## config.mk

```make
export PLATFORM = asap7
export DESIGN_NAME = gpio_uart_tx
export DESIGN_NICKNAME = d
export VERILOG_FILES = /design/src/rtl/gpio_uart_tx.sv
export SDC_FILE = /design/constraint.sdc
export NUM_CORES = 1
export LEC_CHECK = 0
export ABC_AREA = 1
export BUFFER_PORTS_ARGS = -buffer_cell BUFx2_ASAP7_75t_R
export CAP_MARGIN = 20
export CORE_UTILIZATION = 60
export CORNER = BC
export CTS_BUF_LIST = BUFx4_ASAP7_75t_R BUFx8_ASAP7_75t_R
export CTS_CLUSTER_SIZE = 20
export DETAILED_ROUTE_END_ITERATION = 8
export PLACE_DENSITY = 0.88
export SYNTH_ARGS = -nofsm -noshare
export SYNTH_HDL_FRONTEND = slang
export SYNTH_SLANG_ARGS = --single-unit
```

## constraint.sdc

```tcl
# times in ps, capacitances in fF
create_clock -name clk -period 310 [get_ports clk]
set_clock_uncertainty 10 [all_clocks]
set_input_delay 31 -clock clk [delete_from_list [all_inputs] [get_ports clk]]
set_output_delay 31 -clock clk [all_outputs]
set_load 2 [all_outputs]
```

## src/rtl/gpio_uart_tx.sv

```systemverilog
// gpio_uart_tx: queues GPIO word writes in a small FIFO and sends each word as 4 UART bytes, LSB byte first.
// Define GPIO_UART_PARITY_EN to append an even-parity bit to every byte (8E1 instead of 8N1).
module gpio_uart_tx #(
    parameter int CLKS_PER_BIT = 434,
    parameter int FIFO_DEPTH   = 4,
    parameter int FIFO_AW      = 2
) (
    input  logic        clk,
    input  logic        rst,
    input  logic        wr_en,
    input  logic [31:0] wr_data,
    output logic        tx,
    output logic        busy,
    output logic        full,
    output logic        overflow
);
    localparam int BAUD_W = (CLKS_PER_BIT > 1) ? $clog2(CLKS_PER_BIT) : 1;
    localparam int CNT_W  = FIFO_AW + 1;
    localparam logic [BAUD_W-1:0] BAUD_LAST = BAUD_W'(CLKS_PER_BIT - 1);
    localparam logic [CNT_W-1:0]  CNT_FULL  = CNT_W'(FIFO_DEPTH);

`ifdef GPIO_UART_PARITY_EN
    typedef enum logic [2:0] {IDLE, START, DATA, PARITY, STOP} state_t;
`else
    typedef enum logic [1:0] {IDLE, START, DATA, STOP} state_t;
`endif

    state_t              state_q, state_d;
    logic [BAUD_W-1:0]   baud_q, baud_d;
    logic [2:0]          bit_q, bit_d;
    logic [1:0]          byte_q, byte_d;
    logic [31:0]         shreg_q, shreg_d;
    logic                tx_q, tx_d;
    logic [7:0]          byte_nx;

    logic [31:0]         mem_q [FIFO_DEPTH];
    logic [FIFO_AW-1:0]  wptr_q, rptr_q;
    logic [CNT_W-1:0]    count_q, count_d;
    logic                ovf_q;
    logic                push, pop, empty, baud_done;

    assign full      = (count_q == CNT_FULL);
    assign empty     = (count_q == '0);
    // A pop in the same cycle never makes room for a write that sees full.
    assign push      = wr_en && !full;
    assign pop       = (state_q == IDLE) && !empty;
    assign baud_done = (baud_q == BAUD_LAST);

    assign tx       = tx_q;
    assign busy     = (state_q != IDLE) || !empty;
    assign overflow = ovf_q;

    always_comb begin
        count_d = count_q;
        if (push && !pop) begin
            count_d = count_q + 1'b1;
        end else if (!push && pop) begin
            count_d = count_q - 1'b1;
        end
    end

    always_ff @(posedge clk) begin
        if (push) begin
            mem_q[wptr_q] <= wr_data;
        end
    end

    always_ff @(posedge clk) begin
        if (rst) begin
            wptr_q  <= '0;
            rptr_q  <= '0;
            count_q <= '0;
            ovf_q   <= 1'b0;
        end else begin
            if (push) begin
                wptr_q <= wptr_q + 1'b1;
            end
            if (pop) begin
                rptr_q <= rptr_q + 1'b1;
            end
            count_q <= count_d;
            if (wr_en && full) begin
                ovf_q <= 1'b1;
            end
        end
    end

    always_comb begin
        state_d = state_q;
        baud_d  = baud_q + 1'b1;
        bit_d   = bit_q;
        byte_d  = byte_q;
        shreg_d = shreg_q;
        case (state_q)
            IDLE: begin
                baud_d = '0;
                if (pop) begin
                    state_d = START;
                    shreg_d = mem_q[rptr_q];
                    byte_d  = '0;
                end
            end
            START: begin
                if (baud_done) begin
                    state_d = DATA;
                    baud_d  = '0;
                    bit_d   = '0;
                end
            end
            DATA: begin
                if (baud_done) begin
                    baud_d = '0;
                    if (bit_q == 3'd7) begin
`ifdef GPIO_UART_PARITY_EN
                        state_d = PARITY;
`else
                        state_d = STOP;
`endif
                    end else begin
                        bit_d = bit_q + 1'b1;
                    end
                end
            end
`ifdef GPIO_UART_PARITY_EN
            PARITY: begin
                if (baud_done) begin
                    state_d = STOP;
                    baud_d  = '0;
                end
            end
`endif
            STOP: begin
                if (baud_done) begin
                    baud_d = '0;
                    if (byte_q == 2'd3) begin
                        state_d = IDLE;
                    end else begin
                        state_d = START;
                        byte_d  = byte_q + 1'b1;
                        shreg_d = shreg_q >> 8;
                    end
                end
            end
            default: begin
                state_d = IDLE;
                baud_d  = '0;
            end
        endcase

        // tx is derived from the next state so the line changes on the same edge as the FSM.
        byte_nx = shreg_d[7:0];
        tx_d    = 1'b1;
        case (state_d)
            START:   tx_d = 1'b0;
            DATA:    tx_d = byte_nx[bit_d];
`ifdef GPIO_UART_PARITY_EN
            PARITY:  tx_d = ^byte_nx;
`endif
            default: tx_d = 1'b1;
        endcase
    end

    always_ff @(posedge clk) begin
        if (rst) begin
            state_q <= IDLE;
            baud_q  <= '0;
            bit_q   <= '0;
            byte_q  <= '0;
            tx_q    <= 1'b1;
        end else begin
            state_q <= state_d;
            baud_q  <= baud_d;
            bit_q   <= bit_d;
            byte_q  <= byte_d;
            tx_q    <= tx_d;
        end
    end

    always_ff @(posedge clk) begin
        shreg_q <= shreg_d;
    end

endmodule

```

==> reports/qor.txt, run 1 <==
Area Overhead vs Synth = 12.2%
Status = completed
Routability congestion estimate = 0.567
Critical path arrival = 310 ps
Fillers = 950
Num rows = 52
Initial core utilization = 61.2%
Crit-path leading delay family = simple AND/OR/NAND/NOR gates
Commonest non-fill, non-tap cell in the layout = AO21x1
RSZ-0062 raised after global routing = false
Final Hold Viols = 0
Port bufs = 38
Io pins = 39
Worst slew pin tran = 155 ps
Post-Place Setup Slack = 49.3 ps
Detail Route Antenna Nets = 0
Worst EP required = 351 ps
CTS tree = built
Synth async-reset ratio = 0%
Int Pwr = 2.93 mW
Antenna cell count = 0
CP cell instances = AND2x2, INVx1, OA21x2, INVx1, NOR2x1, AND2x2, BUFx6f, NOR2x1, AO21x1, BUFx2
DR WL M4 = 208 um
Syn nets = 975
Wl on M2 = 826 um
Cells after synthesis = 939
Max_cap viols = 0
Worst Setup Start Kind = register
Via Count = 8326
GR Overflow Total = 0
Most frequent cells in the layout = AO21x1 (213), DFFHQNx1 (187), NOR2x1 (153)
DRC Markers = 0
Setup slack after layout = 41.0 ps
First-pass GRT wire length = 3570 um
Post-synthesis sequential area ratio = 44.7%
Clk slew on worst S/H paths = 16 ps
Gr usage total = 10.2%
Nets = 1090
CP endpoint kind = register
CTS root buf = BUFx4
H-tree depth = 4
Comb pwr share = 42.3%
Vias in the first global route = 7673
YS warnings = 1
Post-synth top flop = DFFHQNx1
Avg Inst Size Synth = 0.130 um^2
Layout cell share with drive strength beyond 1 = 23.8%
Synth top area cells = DFFHQNx1 (45%), AO21x1 (15%), NOR2x1 (11%), AOI21x1 (4.3%), OAI21x1 (3.7%)
Crit-path slowest cell = DFFHQNx1
Detailed Route Iter0 Violations = 230
Inserted Clock Buffers = 17
Crit Path Max Fanout = 28
DRT Wirelength = 2180 um
Placed inst area = 126 um^2
Endpoints failing setup = 0
Crit path buf inv count = 4
Die area = 265 um^2
Fmax = 3720 MHz
Fin crit period = 269 ps
Core ar. = 199 um^2
Die width = 16.3 um
Slew Limit Fails = 0
Clk sinks = 187
Final Cell Area = 137 um^2
DRT Pass-1 Iters = 4
Yosys top cell area share = 44.7%
Static leakage = 78.8 nW
Largest area contributor in the netlist = DFFHQNx1
Netlist cell types = 35
Critical path type = reg -> reg
Seq pwr share = 44.0%
Switching Fraction = 35.9%
Power Dens Cells = 33400 nW/um^2
Via density = 7.12
Switching power = 1.64 mW
Hold Crit Class = in -> reg
Clk Latency, worst-skew pair = 60 ps
Die Height = 16.3 um
Pin count of the biggest net entering global routing = 49
CTS Buffer Depth = 2
Register bit total from synthesis = 187
Worst path max stage delay = 54 ps
Mapped Area = 122 um^2
Final period util = 86.8%
Fin Setup TNS = 0 ps
Detailed placement HPWL = 1400 um
Power share of the clock group = 13.7%
M3 routed wirelength = 1110 um
Peak VDD IR = 0.00988 V
Slew headroom = 51.4%
Routed wire per std cell = 1.86 um
synthesized netlist by cell type, drive strengths merged (2+ instances only):
library cell  instances
AO21                213
OAI21                39
AND3                 31
AOI22                 2
NOR2                154
AOI21                45
INV                  85
BUF                  58
OR2                   2
AO221                16
DFFHQN              187
OAI22                 2
NAND3                 7
AND2                 22
OA211                 2
OA21                 22
NAND2                37
AO32                  8
XOR2                  2
tightest hold or removal path, cell delays in order:
cell	delay (ps)
BUFx2	11
BUFx2	12
BUFx2	15
AO21x1	15
flip-flops by register name, indices dropped and copies added, names as in the netlist, named ones only:
name	count
byte_q	2
shreg_q	32
rptr_q	2
state_q	2
count_q	3
wptr_q	2
mem_q	128
overflow	1
tx	1
bit_q	3
baud_q	9
layer usage:
layer / GRT usage, % / vias to the layer above / part of all wire [%]
M1: - / 3357 / -
M2: 23.9 / 4482 / 38
M3: 21.1 / 444 / 51
M4: 2.49 / 43 / 9.5
M5: 2.16 / 0 / 1.7
M6: 0 / 0 / 0
M7: 0 / - / 0
metrics by stage:
step / utilization, % / total power [mW] / hold slack, ps / instances
after CTS: 68.2 / 4.56 / 0.00962 / 1155
after floorplan: - / 3.73 / 24.6 / 939
after detailed placement: 63.0 / 3.92 / 33.0 / 1043
after global placement: 63.0 / 3.89 / 32.5 / 1043
after global routing: 68.7 / 4.71 / 0.0266 / 1170
final: 68.7 / 4.58 / 2.68 / 1170
power by group through the flow:
| stage | logic [mW] | registers, mW | clock network [mW] |
|---|---|---|---|
| after CTS | 1.92 | 2.01 | 0.625 |
| after detailed placement | 1.87 | 2.05 | 0 |
| final | 1.94 | 2.02 | 0.626 |
| after global routing | 2.02 | 2.04 | 0.652 |
| after floorplan | 1.72 | 2.01 | 0 |
| after global placement | 1.85 | 2.04 | 0 |
kinds of logic after synthesis:
logic type | after synthesis | synth area share (%)
AO/OA/AOI/OAI | 350 | 28.6
XOR/XNOR | 3 | 0.394
adder cells (fa/ha/maj) | 1 | 0.167
buffers and inverters | 143 | 6.96
flip-flops | 187 | 44.7
AND/OR/NAND/NOR | 255 | 19.2
area by class of cell:
cell class                 count  area [um^2]  share of cell area [%]
clock buffer                  18         3.00                    2.19
clock inverter                13         1.37                    1.00
sequential                   187         54.5                    39.8
timing repair buffer         154         12.0                    8.75
multi-input combinational    609         59.1                    43.1
inverter                      85         3.98                    2.91
tap                          104         3.03                    2.21
final timing paths:
| path | start | slack (ps) | to | depth (start not counted) |
|---|---|---|---|---|
| max reg2reg | count_q[1] | 41 | mem_q[1][24] | 10 |
| min | wr_data[5] | 3 | mem_q[3][5] | 4 |
| max | count_q[1] | 41 | mem_q[1][24] | 10 |
| min reg2reg | shreg_q[31] | 33 | shreg_q[31] | 2 |
what timing repair did:
| action | 4_1_cts | 5_1_grt |
|---|---|---|
| setup buffers | 0 | 0 |
| resized for setup | 0 | 0 |
| hold buffers | 81 | 15 |
| endpoints found under the hold margin | 136 | 32 |
(Power assumes the default switching activity.)
==> run 2: changes to the inputs <==
CORE_UTILIZATION = 30   (was 60)
PLACE_DENSITY = 0.55   (was 0.88)
==> run 2 against run 1 <==
Compared with the run above: critical path depth is the same; flip-flop and latch count is the same; largest power group unchanged; hold slack gained 4.7 ps; maximum frequency shrank 2.5%.
==> reports/qor.txt, run 2 (synthesized netlist as in run 1, its figures left out) <==
Slew Limit Fails = 0 (unchanged)
H-tree depth = 4 (unchanged)
Crit Path Max Fanout = 26 (-7.1%)
Nets = 1121 (+2.8%)
Placed inst area = 127 um^2 (+0.91%)
Via density = 6.54 (-8.1%)
Port bufs = 38 (unchanged)
CTS Buffer Depth = 2 (unchanged)
Post-CTS Setup Bufs = 0 (unchanged)
Pin count of the biggest net entering global routing = 63 (+29%)
Power Dens Cells = 32800 nW/um^2 (-1.7%)
Hold Buf Count CTS = 128 (+58%)
Die Height = 22.2 um (+36%)
Worst Setup Start Kind = register
Detail Route Antenna Nets = 0 (unchanged)
Max_cap viols = 0 (unchanged)
CTS tree = built
GR Overflow Total = 0 (unchanged)
Static leakage = 80.6 nW (+2.2%)
Num rows = 74 (+42%)
CP endpoint kind = register
Fin Setup TNS = 0 ps (unchanged)
Via Count = 8150 (-2.1%)
Die area = 492 um^2 (+86%)
Seq pwr share = 43.0% (-1.0 points)
Status = completed
Endpoints failing setup = 0 (unchanged)
Clk Latency, worst-skew pair = 61 ps (about the same)
Initial core utilization = 30.3% (-31 points)
Final Hold Viols = 0 (unchanged)
Inserted Clock Buffers = 17 (unchanged)
Critical path arrival = 323 ps (+13 ps)
Comb pwr share = 42.7% (+0.4 points)
Most frequent cells in the layout = AO21x1 (213), DFFHQNx1 (187), BUFx2 (168)
First-pass GRT wire length = 3880 um (+8.9%)
Worst slew pin tran = 97.2 ps (-58.2 ps)
Area Overhead vs Synth = 16.1%
RSZ-0062 raised after global routing = false
DRT Pass-1 Iters = 4 (unchanged)
Max FFs per register = 128 (unchanged)
Routability congestion estimate = 0.529 (-6.6%)
Post-CTS Resized = 0 (unchanged)
Switching power = 1.68 mW (+2.2%)
Vias in the first global route = 7655 (-0.23%)
Power Total = 4.66 mW (+1.7%)
Worst EP required = 358 ps (+6 ps)
Gr usage total = 6.21% (-4.0 points)
Layout cell share with drive strength beyond 1 = 26.0% (+2.2 points)
Hold Crit Class = in -> reg
Commonest non-fill, non-tap cell in the layout = AO21x1
Final Cell Area = 142 um^2 (+3.5%)
Power share of the clock group = 14.3% (+0.6 points)
Final period util = 89.0% (+2.2 points)
Switching Fraction = 36.1% (+0.18 points)
Critical path type = reg -> reg
Fin crit period = 276 ps (+6.82 ps)
Antenna cell count = 0 (unchanged)
DRC Markers = 0 (unchanged)
Clk sinks = 187 (unchanged)
Fmax = 3630 MHz (-2.5%)
Detailed placement HPWL = 1540 um (+10%)
Int Pwr = 2.98 mW (+1.4%)
Detailed Route Iter0 Violations = 177 (-23%)
Largest regs = mem_q (128), shreg_q (32), baud_q (9)
Clk slew on worst S/H paths = 16 ps (about the same)
Peak VDD IR = 0.00696 V (-30%)
Slew headroom = 69.6% (+18 points)
Die width = 22.2 um (+36%)
DRT Wirelength = 2400 um (+10%)
Core ar. = 402 um^2 (+100%)
Register with the most flip-flops = mem_q
CTS root buf = BUFx4
Finished Core Util = 35.2% (-33 points)
Routed wire per std cell = 1.93 um (+3.5%)
Io pins = 39 (unchanged)
==> run 2: critical path, cell delays in order (launching register included) <==
cell      delay [ps]
DFFHQNx1          54
AND2x2            26
INVx1              7
OA21x2            21
INVx1             14
NOR2x1            18
AND2x2            41
BUFx6f            28
NOR2x1            12
AO21x1            17
BUFx2             13
==> run 2: metrics by stage <==
| stage | hold WS (ps) | instances | setup slack, ps |
|---|---|---|---|
| final | 7.34 | 1246 | 34.2 |
| after global routing | 4.43 | 1246 | 25.1 |
| after CTS | 0.0735 | 1244 | 37.9 |
| after detailed placement | 33.7 | 1084 | 46.5 |
| after global placement | 33.3 | 1084 | 48.6 |
| after floorplan | 24.6 | 939 | 59.0 |
==> run 2: routing by layer <==
layer	wire [um]	global-route usage, %	vias up
M2	1110	15.1	4443
M4	115	1.64	31
M1	-	-	3420
M3	1150	12.3	256
M7	0	0	-
M5	34	1.15	0
M6	0	0	0
==> run 2: path summary, 6_finish.rpt <==
kind / startpoint / to / slack (ps) / depth (start not counted)
worst min-delay path: rst / register / 7 / 5
worst min register to register: shreg_q[31] / shreg_q[31] / 34 / 2
worst max register to register: count_q[0] / mem_q[1][8] / 34 / 10
worst max-delay path: count_q[0] / mem_q[1][8] / 34 / 10
==> run 2: power groups by stage <==
| stage | combinational, mW | sequential (mW) | clock [mW] |
|---|---|---|---|
| 2_1_floorplan | 1.72 | 2.01 | 0 |
| 3_3_place_gp | 1.88 | 2.04 | 0 |
| 3_5_place_dp | 1.89 | 2.04 | 0 |
| 4_1_cts | 2.00 | 2.01 | 0.677 |
| 5_1_grt | 2.10 | 2.03 | 0.704 |
| 6_report | 1.99 | 2.00 | 0.666 |
==> run 2: area by class of cell <==
type / count / area (um^2)
sequential: 187 / 54.5
tap: 148 / 4.32
clock inverter: 15 / 2.60
timing repair buffer: 185 / 14.3
clock buffer: 17 / 2.90
fill: 1937 / 261
inverter: 85 / 3.98
multi-input combinational: 609 / 59.1
